==> config.mk <==
export PLATFORM = asap7
export DESIGN_NAME = microwave_ctrl
export DESIGN_NICKNAME = d
export VERILOG_FILES = /design/src/rtl/mw_pkg.sv /design/src/rtl/mw_tick_gen.sv /design/src/rtl/microwave_ctrl.sv
export SDC_FILE = /design/constraint.sdc
export NUM_CORES = 1
export LEC_CHECK = 0
export BUFFER_PORTS_ARGS = -buffer_cell BUFx4_ASAP7_75t_R
export CAP_MARGIN = 20
export CORE_AREA = 1.5 1.5 11.1 11.3
export CORNER = TC
export DETAILED_ROUTE_END_ITERATION = 12
export DIE_AREA = 0 0 12.6 12.8
export PLACE_DENSITY = 0.81
export SYNTH_ARGS = -nofsm -noshare
export SYNTH_HDL_FRONTEND = slang
export SYNTH_HIERARCHICAL = 1
export SYNTH_MINIMUM_KEEP_SIZE = 0
export SYNTH_SLANG_ARGS = --single-unit
==> constraint.sdc <==
# times in ps, capacitances in fF
create_clock -name clk -period 625 [get_ports clk]
set_clock_uncertainty 20 [all_clocks]
set_input_delay 31.25 -clock clk [delete_from_list [all_inputs] [get_ports clk]]
set_output_delay 31.25 -clock clk [all_outputs]
set_load 1 [all_outputs]
==> src/rtl/mw_pkg.sv <==
// ---------------------------------------------------------------------------
// mw_pkg : shared types and helpers for the microwave cook-cycle controller
// Rev 1.0
// ---------------------------------------------------------------------------
`default_nettype none

package mw_pkg;

   typedef enum logic [1:0] {
      ST_IDLE   = 2'd0,
      ST_COOK   = 2'd1,
      ST_PAUSED = 2'd2,
      ST_DONE   = 2'd3
   } mw_state_t;

   function automatic int pwr_width(input int levels);
      return $clog2(levels + 1);
   endfunction

   // Saturating add on operands up to 32 bits wide, clamped to max_val.
   function automatic logic [31:0] sat_add(input logic [31:0] a,
                                           input logic [31:0] b,
                                           input logic [31:0] max_val);
      logic [32:0] sum;
      sum = {1'b0, a} + {1'b0, b};
      return (sum > {1'b0, max_val}) ? max_val : sum[31:0];
   endfunction

endpackage

`default_nettype wire

==> src/rtl/mw_tick_gen.sv <==
// ---------------------------------------------------------------------------
// mw_tick_gen : prescaler emitting a one-cycle tick every TICK_DIV enabled cycles
// Rev 1.0
// ---------------------------------------------------------------------------
`default_nettype none

module mw_tick_gen #(
   parameter int TICK_DIV = 50000000
) (
   input  logic clk,
   input  logic resetn,
   input  logic en,
   input  logic hold,
   input  logic clr,
   output logic tick
);

   localparam int            CW   = (TICK_DIV > 1) ? $clog2(TICK_DIV) : 1;
   localparam logic [CW-1:0] CMAX = CW'(TICK_DIV - 1);

   logic [CW-1:0] cnt;
   logic          adv;

   assign adv  = en & ~hold & ~clr;
   assign tick = adv & (cnt == CMAX);

   always_ff @(posedge clk) begin
      if (!resetn) begin
         cnt <= '0;
      end else if (clr) begin
         cnt <= '0;
      end else if (adv) begin
         cnt <= (cnt == CMAX) ? '0 : cnt + CW'(1);
      end
   end

endmodule

`default_nettype wire

==> src/rtl/microwave_ctrl.sv <==
// ---------------------------------------------------------------------------
// microwave_ctrl : clocked cook-cycle controller (countdown, duty cycle, beep)
// Rev 1.0
// ---------------------------------------------------------------------------
`default_nettype none

module microwave_ctrl
   import mw_pkg::*;
#(
   parameter int TIME_W     = 12,
   parameter int TICK_DIV   = 50000000,
   parameter int PWR_LEVELS = 10,
   parameter int BEEP_SEC   = 3,
   parameter int ADD_SEC    = 30
) (
   input  logic                              clk,
   input  logic                              resetn,
   input  logic                              door_closed,
   input  logic                              startn,
   input  logic                              stopn,
   input  logic                              clearn,
   input  logic                              load_en,
   input  logic [TIME_W-1:0]                 time_load,
   input  logic [pwr_width(PWR_LEVELS)-1:0]  power,
   output logic                              magnetron,
   output logic                              lamp,
   output logic                              beep,
   output logic                              done,
   output logic                              busy,
   output logic [TIME_W-1:0]                 time_left
);

   localparam int            PW     = pwr_width(PWR_LEVELS);
   localparam logic [PW-1:0] PMAX   = PW'(PWR_LEVELS);
   localparam logic [PW-1:0] FLAST  = PW'(PWR_LEVELS - 1);
   localparam logic [31:0]   TMAX   = 32'((64'd1 << TIME_W) - 64'd1);
   localparam int            BW     = $clog2(BEEP_SEC + 1);
   localparam logic [BW-1:0] BLAST  = BW'(BEEP_SEC - 1);

   mw_state_t         state, nstate;
   logic [TIME_W-1:0] ntime, t_add;
   logic [PW-1:0]     pwr_q, npwr, frame_q, nframe, pwr_clamped;
   logic [BW-1:0]     beep_cnt, nbeep;
   logic              done_q, ndone;
   logic              startn_q, stopn_q;
   logic              start_evt, stop_evt;
   logic              tick, tick_en, tick_hold, tick_clr;

   assign start_evt   = startn_q & ~startn;
   assign stop_evt    = stopn_q & ~stopn;
   assign pwr_clamped = (power > PMAX) ? PMAX : power;

   // Prescaler freezes on pause events so a resumed cook finishes the partial second.
   assign tick_en   = (state == ST_COOK) | (state == ST_DONE);
   assign tick_hold = ~door_closed | stop_evt;
   assign tick_clr  = ~clearn | (state == ST_IDLE);

   mw_tick_gen #(.TICK_DIV(TICK_DIV)) u_tick (
      .clk    (clk),
      .resetn (resetn),
      .en     (tick_en),
      .hold   (tick_hold),
      .clr    (tick_clr),
      .tick   (tick)
   );

   always_ff @(posedge clk) begin
      if (!resetn) begin
         state     <= ST_IDLE;
         time_left <= '0;
         pwr_q     <= PMAX;
         frame_q   <= '0;
         beep_cnt  <= '0;
         done_q    <= 1'b0;
         startn_q  <= 1'b1;
         stopn_q   <= 1'b1;
      end else begin
         state     <= nstate;
         time_left <= ntime;
         pwr_q     <= npwr;
         frame_q   <= nframe;
         beep_cnt  <= nbeep;
         done_q    <= ndone;
         startn_q  <= startn;
         stopn_q   <= stopn;
      end
   end

   always_comb begin
      nstate = state;
      ntime  = time_left;
      npwr   = pwr_q;
      nframe = frame_q;
      nbeep  = beep_cnt;
      ndone  = 1'b0;
      t_add  = time_left;
      if (!clearn) begin
         nstate = ST_IDLE;
         ntime  = '0;
         nframe = '0;
         nbeep  = '0;
      end else begin
         case (state)
            ST_IDLE: begin
               if (door_closed && !stop_evt) begin
                  if (start_evt) begin
                     if (stopn && (time_left != '0)) begin
                        nstate = ST_COOK;
                        nframe = '0;
                     end
                  end else if (load_en) begin
                     ntime = time_load;
                     npwr  = pwr_clamped;
                  end
               end
            end
            ST_COOK: begin
               if (!door_closed || stop_evt) begin
                  nstate = ST_PAUSED;
               end else begin
                  if (start_evt) begin
                     t_add = TIME_W'(sat_add(32'(time_left), 32'(ADD_SEC), TMAX));
                  end
                  ntime = t_add;
                  if (tick) begin
                     ntime  = t_add - TIME_W'(1);
                     nframe = (frame_q == FLAST) ? '0 : frame_q + PW'(1);
                     if (t_add == TIME_W'(1)) begin
                        nstate = ST_DONE;
                        ndone  = 1'b1;
                        nbeep  = '0;
                     end
                  end
               end
            end
            ST_PAUSED: begin
               if (door_closed) begin
                  if (stop_evt) begin
                     nstate = ST_IDLE;
                     ntime  = '0;
                  end else if (start_evt) begin
                     if (time_left != '0) begin
                        nstate = ST_COOK;
                     end
                  end else if (load_en) begin
                     ntime = time_load;
                     npwr  = pwr_clamped;
                  end
               end
            end
            ST_DONE: begin
               if (!door_closed || stop_evt || start_evt) begin
                  nstate = ST_IDLE;
                  nbeep  = '0;
               end else if (tick) begin
                  if (beep_cnt == BLAST) begin
                     nstate = ST_IDLE;
                     nbeep  = '0;
                  end else begin
                     nbeep = beep_cnt + BW'(1);
                  end
               end
            end
            default: nstate = ST_IDLE;
         endcase
      end
   end

   assign busy      = (state == ST_COOK) | (state == ST_PAUSED);
   assign beep      = (state == ST_DONE);
   assign done      = done_q;
   assign lamp      = busy | ~door_closed | (state == ST_DONE);
   assign magnetron = (state == ST_COOK) & (frame_q < pwr_q) & door_closed;

endmodule

`default_nettype wire

==> asap7_excerpts/config.mk <==
# From asap7/config.mk (excerpt)
# The design's config.mk overrides what is set with ?=.
export DONT_USE_CELLS          = *x1p*_ASAP7* *xp*_ASAP7*
export DONT_USE_CELLS          += SDF* ICG*
export MIN_ROUTING_LAYER       ?= M2
export MIN_CLK_ROUTING_LAYER   ?= M4
export MAX_ROUTING_LAYER       ?= M7
==> asap7_excerpts/tech.lef <==
# From asap7/lef/asap7_tech_1x_201209.lef (excerpt)
LAYER M2
  TYPE ROUTING ;
  DIRECTION HORIZONTAL ;
  WIDTH 0.018 ;
  PITCH 0.045 0.036 ;
END M2
LAYER M3
  TYPE ROUTING ;
  DIRECTION VERTICAL ;
  PITCH 0.036 ;
  WIDTH 0.018 ;
END M3
LAYER M4
  TYPE ROUTING ;
  DIRECTION HORIZONTAL ;
  PITCH 0.048 ;
  WIDTH 0.024 ;
END M4
LAYER M5
  TYPE ROUTING ;
  DIRECTION VERTICAL ;
  PITCH 0.048 ;
  WIDTH 0.024 ;
END M5
LAYER M6
  TYPE ROUTING ;
  DIRECTION HORIZONTAL ;
  PITCH 0.064 ;
  WIDTH 0.032 ;
END M6
LAYER M7
  TYPE ROUTING ;
  DIRECTION VERTICAL ;
  PITCH 0.064 ;
  WIDTH 0.032 ;
  TYPE ROUTING ;
  DIRECTION VERTICAL ;
END M7
# From asap7/lef/asap7sc7p5t_28_R_1x_220121a.lef (excerpt)
SITE asap7sc7p5t
  CLASS CORE ;
  SIZE 0.054 BY 0.270 ;
END asap7sc7p5t
==> asap7_excerpts/setRC.tcl <==
# From asap7/setRC.tcl (excerpt)
# Resistance in kohm and capacitance in fF, per um of wire. Final timing uses extracted values instead.
set_layer_rc -layer M2 -resistance 4.62311E-02 -capacitance 1.84542E-01
set_layer_rc -layer M3 -resistance 3.63251E-02 -capacitance 1.53955E-01
set_layer_rc -layer M4 -resistance 2.03083E-02 -capacitance 1.89434E-01
set_layer_rc -layer M5 -resistance 1.93005E-02 -capacitance 1.71593E-01
set_layer_rc -layer M6 -resistance 1.18619E-02 -capacitance 1.76146E-01
set_layer_rc -layer M7 -resistance 1.25311E-02 -capacitance 1.47030E-01
set_wire_rc -signal -resistance 3.23151E-02 -capacitance 1.73323E-01
set_wire_rc -clock -resistance 5.13971E-02 -capacitance 1.44549E-01
==> asap7_excerpts/cells.lib <==
/* Excerpt of the cell library that the flow read, with its values unchanged. Cells: for some kinds
   of gate, the type with the most instances after synthesis. It also covers part of the worst setup
   path after layout. Delay tables are given for some arcs of that path, cut to the rows and columns
   near its slews and loads. All files have the units and conditions of the first. Everything else
   is left out. */
/* asap7/lib/NLDM/asap7sc7p5t_INVBUF_RVT_TT_nldm_220122.lib.gz */
library (asap7sc7p5t_INVBUF_RVT_TT_nldm_211120) {
  delay_model : table_lookup;
  capacitive_load_unit (1,ff);
  leakage_power_unit : "1pW";
  time_unit : "1ps";
  voltage_unit : "1V";
  nom_temperature : 25;
  nom_voltage : 0.7;
  operating_conditions (PVT_0P7V_25C) {
    process : 1;
    temperature : 25;
    voltage : 0.7;
  }
  lu_table_template (delay_template_7x7_x1) {
    variable_1 : input_net_transition;
    variable_2 : total_output_net_capacitance;
  }
  cell (INVx1_ASAP7_75t_R) {
    area : 0.04374;
    leakage_power () {
      value : 51.1588;
    }
    pin (Y) {
      direction : output;
      function : "!A";
      timing () {
        related_pin : "A";
        timing_sense : negative_unate;
        timing_type : combinational;
        cell_fall (delay_template_7x7_x1) {
          index_1 ("40, 80, 160");
          index_2 ("1.44, 2.88");
          values ( \
            "17.8226, 24.5832", \
            "23.7179, 33.1966", \
            "31.2389, 44.3655" \
          );
        }
      }
    }
    pin (A) {
      direction : input;
      capacitance : 0.619928;
    }
  }
}
/* asap7/lib/NLDM/asap7sc7p5t_OA_RVT_TT_nldm_211120.lib.gz */
library (asap7sc7p5t_OA_RVT_TT_nldm_211120) {
  lu_table_template (delay_template_7x7_x1) {
    variable_1 : input_net_transition;
    variable_2 : total_output_net_capacitance;
  }
  cell (OA21x2_ASAP7_75t_R) {
    area : 0.10206;
    pin (Y) {
      direction : output;
      function : "(A1 * B) + (A2 * B)";
      timing () {
        related_pin : "A2";
        timing_sense : positive_unate;
        timing_type : combinational;
        cell_fall (delay_template_7x7_x1) {
          index_1 ("5, 10, 20");
          index_2 ("1.44, 2.88");
          values ( \
            "23.7496, 27.2029", \
            "25.1128, 28.5773", \
            "28.2634, 31.7266" \
          );
        }
      }
    }
    pin (A1) {
      direction : input;
      capacitance : 0.554684;
    }
    pin (A2) {
      direction : input;
      capacitance : 0.584891;
    }
    pin (B) {
      direction : input;
      capacitance : 0.572654;
    }
  }
}
/* asap7/lib/NLDM/asap7sc7p5t_SEQ_RVT_TT_nldm_220123.lib */
library (asap7sc7p5t_SEQ_RVT_TT_nldm_220123) {
  cell (DFFHQNx1_ASAP7_75t_R) {
    area : 0.2916;
    leakage_power () {
      value : 229.737;
    }
    pin (QN) {
      direction : output;
      function : "IQN";
    }
    pin (CLK) {
      direction : input;
      capacitance : 0.474736;
    }
    pin (D) {
      direction : input;
      capacitance : 0.558822;
    }
    ff (IQN,IQNN) {
      clocked_on : "CLK";
      next_state : "!D";
    }
  }
}
/* asap7/lib/NLDM/asap7sc7p5t_SIMPLE_RVT_TT_nldm_211120.lib.gz */
library (asap7sc7p5t_SIMPLE_RVT_TT_nldm_211120) {
  lu_table_template (delay_template_7x7_x1) {
    variable_1 : input_net_transition;
    variable_2 : total_output_net_capacitance;
  }
  cell (AND2x2_ASAP7_75t_R) {
    area : 0.08748;
    leakage_power () {
      value : 149.786;
    }
    pin (Y) {
      direction : output;
      function : "(A * B)";
    }
    pin (A) {
      direction : input;
      capacitance : 0.483326;
    }
    pin (B) {
      direction : input;
      capacitance : 0.526322;
    }
  }
  cell (AND3x1_ASAP7_75t_R) {
    area : 0.08748;
    pin (Y) {
      direction : output;
      function : "(A * B * C)";
      timing () {
        related_pin : "C";
        timing_sense : positive_unate;
        timing_type : combinational;
        cell_rise (delay_template_7x7_x1) {
          index_1 ("10, 20, 40");
          index_2 ("1.44, 2.88");
          values ( \
            "28.0267, 34.4878", \
            "29.7683, 36.2138", \
            "32.7618, 39.3041" \
          );
        }
      }
    }
    pin (A) {
      direction : input;
      capacitance : 0.589755;
    }
    pin (B) {
      direction : input;
      capacitance : 0.553015;
    }
    pin (C) {
      direction : input;
      capacitance : 0.55229;
    }
  }
  cell (NAND2x1_ASAP7_75t_R) {
    area : 0.08748;
    leakage_power () {
      value : 91.2355;
    }
    pin (Y) {
      direction : output;
      function : "(!A) + (!B)";
    }
    pin (A) {
      direction : input;
      capacitance : 0.990183;
    }
    pin (B) {
      direction : input;
      capacitance : 0.990331;
    }
  }
  cell (NOR3x1_ASAP7_75t_R) {
    area : 0.16038;
    pin (Y) {
      direction : output;
      function : "(!A * !B * !C)";
      timing () {
        related_pin : "B";
        timing_sense : negative_unate;
        timing_type : combinational;
        cell_rise (delay_template_7x7_x1) {
          index_1 ("10, 20");
          index_2 ("2.88, 5.76, 11.52");
          values ( \
            "21.4323, 32.8065, 55.4694", \
            "24.1091, 35.5244, 58.1951" \
          );
        }
      }
    }
    pin (A) {
      direction : input;
      capacitance : 1.31584;
    }
    pin (B) {
      direction : input;
      capacitance : 1.27821;
    }
    pin (C) {
      direction : input;
      capacitance : 1.2352;
    }
  }
  cell (OR3x1_ASAP7_75t_R) {
    area : 0.08748;
    leakage_power () {
      value : 98.7865;
    }
    pin (Y) {
      direction : output;
      function : "(A) + (B) + (C)";
    }
    pin (A) {
      direction : input;
      capacitance : 0.591509;
    }
    pin (B) {
      direction : input;
      capacitance : 0.553062;
    }
    pin (C) {
      direction : input;
      capacitance : 0.553348;
    }
  }
  cell (OR5x1_ASAP7_75t_R) {
    area : 0.11664;
    pin (Y) {
      direction : output;
      function : "(A) + (B) + (C) + (D) + (E)";
      timing () {
        related_pin : "C";
        timing_sense : positive_unate;
        timing_type : combinational;
        cell_fall (delay_template_7x7_x1) {
          index_1 ("10, 20, 40");
          index_2 ("2.88, 5.76, 11.52");
          values ( \
            "55.9246, 67.7961, 88.3239", \
            "57.9767, 69.8347, 90.3825", \
            "61.8386, 73.7033, 94.2386" \
          );
        }
      }
    }
    pin (A) {
      direction : input;
      capacitance : 0.516661;
    }
    pin (B) {
      direction : input;
      capacitance : 0.469667;
    }
    pin (C) {
      direction : input;
      capacitance : 0.468006;
    }
    pin (D) {
      direction : input;
      capacitance : 0.468636;
    }
    pin (E) {
      direction : input;
      capacitance : 0.505944;
    }
  }
}
== Cells and area after synthesis, for the excerpt's cell types ==
Instances and area
  DFFHQNx1: number 53, total area 15.455 µm²
  INVx1: number 39, total area 1.706 µm²
  AND2x2: number 32, total area 2.799 µm²
  NAND2x1: number 32, total area 2.799 µm²
  OR3x1: number 31, total area 2.712 µm²
  OA21x2: number 23, total area 2.347 µm²
  AND3x1: number 19, total area 1.662 µm²
  OR5x1: number 10, total area 1.166 µm²
  NOR3x1: number 3, total area 0.481 µm²
  types not in the excerpt (30): number 201, total area 22.891 µm²
  all cells: number 443, total area 54.019 µm²

== Worst setup path after layout, arc by arc ==
With extracted wires. A load is pins plus wire; the timer also models wire resistance, so a delay can differ from the table's value at that load.
Start of the path
  path type: register -> register
  launch clock arrival: 59.9 ps
Arc by arc
  DFFHQNx1: pins CLK->QN, edges rise->fall, input wire delay 0.0 ps, input slew 51.0 ps, output load 8.28 fF, cell delay 92.8 ps, output arrival 152.7 ps
  INVx2: pins A->Y, edges fall->rise, input wire delay 0.8 ps, input slew 72.5 ps, output load 8.04 fF, cell delay 41.8 ps, output arrival 195.4 ps
  INVx1: pins A->Y, edges rise->fall, input wire delay 0.3 ps, input slew 53.1 ps, output load 1.73 fF, cell delay 21.3 ps, output arrival 217.0 ps
  OR5x1: pins C->Y, edges fall->fall, input wire delay 0.1 ps, input slew 24.2 ps, output load 9.31 fF, cell delay 82.3 ps, output arrival 299.4 ps
  OR2x2: pins A->Y, edges fall->fall, input wire delay 0.4 ps, input slew 78.8 ps, output load 1.89 fF, cell delay 39.6 ps, output arrival 339.4 ps
  NOR3x1: pins B->Y, edges fall->rise, input wire delay 0.1 ps, input slew 14.5 ps, output load 7.07 fF, cell delay 38.7 ps, output arrival 378.2 ps
  AND2x2: pins B->Y, edges rise->rise, input wire delay 0.7 ps, input slew 72.5 ps, output load 6.26 fF, cell delay 45.6 ps, output arrival 424.6 ps
  OA211x2: pins C->Y, edges rise->rise, input wire delay 0.4 ps, input slew 34.3 ps, output load 2.86 fF, cell delay 36.4 ps, output arrival 461.4 ps
  AND3x1: pins C->Y, edges rise->rise, input wire delay 0.3 ps, input slew 21.0 ps, output load 2.00 fF, cell delay 32.4 ps, output arrival 494.1 ps
  XOR2x2: pins A->Y, edges rise->fall, input wire delay 0.1 ps, input slew 24.5 ps, output load 0.71 fF, cell delay 29.9 ps, output arrival 524.0 ps
  OA21x2: pins A2->Y, edges fall->fall, input wire delay 0.1 ps, input slew 9.3 ps, output load 1.01 fF, cell delay 23.9 ps, output arrival 547.9 ps
  AOI211x1: pins B->Y, edges fall->rise, input wire delay 0.1 ps, input slew 11.5 ps, output load 0.63 fF, cell delay 14.0 ps, output arrival 562.0 ps
At the end point
  arrival: 562.1 ps
  required time: 648.5 ps
  slack: 86.4 ps

==> results.yml <==
clock_network:
  clkTransAtPathRegs_ps: 51
  cts_made_buffers: 5
  cts_resized: 0
  cts_tree: "done"
  cts_setup_buffers: 0
  cts.sinks: 53
  cts_root_buf: "BUFx2"
  cts_buffer_depth: 2
  h-tree-depth: 2
  insertion_delay_ps: 61
timing:
  setup_tns_ps: 0
  worst_pin_slew_ps: 119.9
  fmax_mhz: 1857
  fin_crit_sh_pct: 86.17
  setup_ws_ps: 86.43
  slew_headroom_pct: 62.55
  drv_slew: 0
  setup_viol: 0
  rsz0062_at_grt: "false"
  period_needed_ps: 538.6
  final_hold_viol_count: 0
place:
  dpl_cell_area_um2: 57.81
  gp_congestion: 0.5585
  dpl.hpwl_um: 783.7
  port_buffers: 39
  dp_slack_ps: 105.5
hold_path:
  whs_path_depth: 4
  min_path_type: "in -> reg"
  hold_start: "time_load[1]"
drt:
  dr_wl_m4_um: 112
  vias: 4222
  wl_per_cell_um: 1.995
  ant_nets: 0
  avgViaCountPerCell: 7.690
  drt-initial-drc-count: 138
  wl_mm: 1.095
  m3_length_um: 549
  dr.pass1.iters: 4
  drc: 0
  drt-m2-wl_um: 413
  highest_layer: "M5"
critical_path:
  startpoint: "state[0]$_SDFFE_PN0P_"
  endpoint_kind: "flip-flop"
  reg2regPathDepth: 11
  cp.required_ps: 648
  critPathArrivalTime_ps: 562
  crit_fanout: 13
  r2r_start: "state[0]$_SDFFE_PN0P_"
  critical_path_class: "reg -> reg"
  start_kind: "flip-flop"
logic_synthesis:
  synthesis.instances: 443
  synth_seq_cells: 53
  syn_nets: 466
  synth_area_leader_cell: "DFFHQNx1"
  yosysSeqAreaShare_pct: 28.61
  yosysTopAreaCellShare_pct: 28.61
  synth_cell_types: 39
  synth-main-ff-cell: "DFFHQNx1"
  synth.avg_cell_area_um2: 0.1219
  synth.area.top_cells: "DFFHQNx1 (29%), XOR2x2 (5.3%), AND2x2 (5.2%)"
  synth_area_um2: 54.02
  async_reset_ff_share_pct: 0
  yosysWarnings: 33
power:
  seq_power_share_pct: 54.4
  total_leakage_power_nw: 56.13
  intPower_mw: 0.1359
  power_density_mw_per_mm2: 3149
  irDropWorstVdd_mv: 1.070
  p_sw_share_pct: 27.73
  power_frac_clock_pct: 27.6
  p_comb_share_pct: 17.9
  switchingPower_mw: 0.05218
floorplanning:
  fp-row-count: 35
  core_um2: 90.32
  die_width_um: 12.60
  design.die.area_um2: 161.3
  boundaryPins: 40
  die_y_um: 12.80
  initial_utilization_pct: 59.81
grt:
  grt_pass1_vias: 3805
  grt_first_pass_wirelength_mm: 1.774
  track_usage_pct: 8.136
  grt-ovfl-total: 0
  grt_start_max_net_pins: 25
cells_and_area:
  syn_to_final_growth_pct: 10.58
  fin_area_um2: 59.73
  antenna_cells: 0
  multi_input_area_um2: 34.57
  final_nets: 501
  fill_cells: 469
  seq_area_um2: 15.45
  drive_gt1_share_pct: 38.83
status:
  status: "finished clean"
run:
  drv_cap: 0
==> state kept, by name, indices dropped and copies added (netlist names) <==
name        flops
done            1
u_tick/cnt     26
stopn_q         1
state           2
pwr_q           4
startn_q        1
frame_q         4
time_left      12
beep_cnt        2
==> critical path: stages, from the launching register on <==
cell and delay [ps]:
DFFHQNx1 93, INVx2 42, INVx1 21, OR5x1 82, OR2x2 40, NOR3x1 39
AND2x2 46, OA211x2 36, AND3x1 32, XOR2x2 30, OA21x2 24, AOI211x1 14
==> cell usage in the layout, fill, tap and decap left out, types with 6 or more instances in the layout <==
cell type and instances:
AND4x1 8, DFFHQNx1 53, BUFx4 39, INVx1 39
XOR2x2 18, AND2x2 32, AND3x1 19, AO21x1 30
OR2x2 10, NOR2x1 11, BUFx2 22, OA21x2 23
XNOR2x2 8, OR4x1 20, AOI211x1 6, OR3x1 31
OA211x2 21, NAND2x1 32, AOI21x1 6, OR5x1 10
==> cell families (layout without fill, tap and decap cells) <==
logic type,Yosys count,in the layout,synth area share [%]
AND/OR/NAND/NOR,187,187,33.06
flip-flops,53,53,28.61
XOR/XNOR,29,29,8.691
adder cells (fa/ha/maj),3,3,0.7287
AO/OA/AOI/OAI,104,104,21.51
buffers and inverters,67,103,7.395
==> synthesized netlist by cell type, types with 11 or more instances <==
cell       n
AND2x2    32
AND3x1    19
AO21x1    30
BUFx2     21
DFFHQNx1  53
INVx1     39
NAND2x1   32
NOR2x1    11
OA211x2   21
OA21x2    23
OR3x1     31
OR4x1     20
XOR2x2    18
==> what timing repair did <==
item	CTS	global route
hold buffers	13	3
endpoints found under the hold margin	8	3
endpoints found under the setup margin	0	0
==> per-stage QoR <==
step           power [mW]  hold slack [ps]  utilization, %  std cells
6_report           0.1881            2.029           66.13        549
5_1_grt            0.1924           0.1506           66.13        549
4_1_cts            0.1879           0.5374           65.89        546
3_5_place_dp       0.1389            41.01           64.00        525
3_3_place_gp       0.1387            40.72           64.00        525
2_1_floorplan      0.1324            14.65               -        443
==> layout make-up <==
class	instances	share of cell area (%)
clock buffers	7	1.074
multi-input cells	323	57.87
inverters	40	2.953
repair buffers	55	8.616
clock inverters	1	0.1953
flip-flops and latches	53	25.87
well taps	70	3.417
==> per-layer routing <==
layer  up-vias  global-route usage, %
M1        1645                      -
M2        2285                  18.75
M3         265                  16.68
M4          27                  2.346
M5           0                  1.516
M6           0                      0
M7           -                      0
==> power by group through the flow <==
| stage | registers (mW) | clock network, mW | logic (mW) |
|---|---|---|---|
| after floorplan | 0.106 | 0 | 0.0260 |
| after global placement | 0.107 | 0 | 0.0316 |
| after detailed placement | 0.107 | 0 | 0.0319 |
| after CTS | 0.102 | 0.0523 | 0.0332 |
| after global routing | 0.103 | 0.0548 | 0.0350 |
| final | 0.102 | 0.0520 | 0.0337 |
==> worst paths after layout <==
| kind | slack [ps] | endpoint |
|---|---|---|
| worst min-delay path | 2 | time_left[1]$_SDFFE_PN0P_ |
| worst max-delay path | 86 | time_left[8]$_SDFFE_PN0P_ |
| worst max register to register | 86 | time_left[8]$_SDFFE_PN0P_ |
| worst min register to register | 48 | beep_cnt[0]$_SDFFE_PN0P_ |
Power figures use the tool's default switching activity.
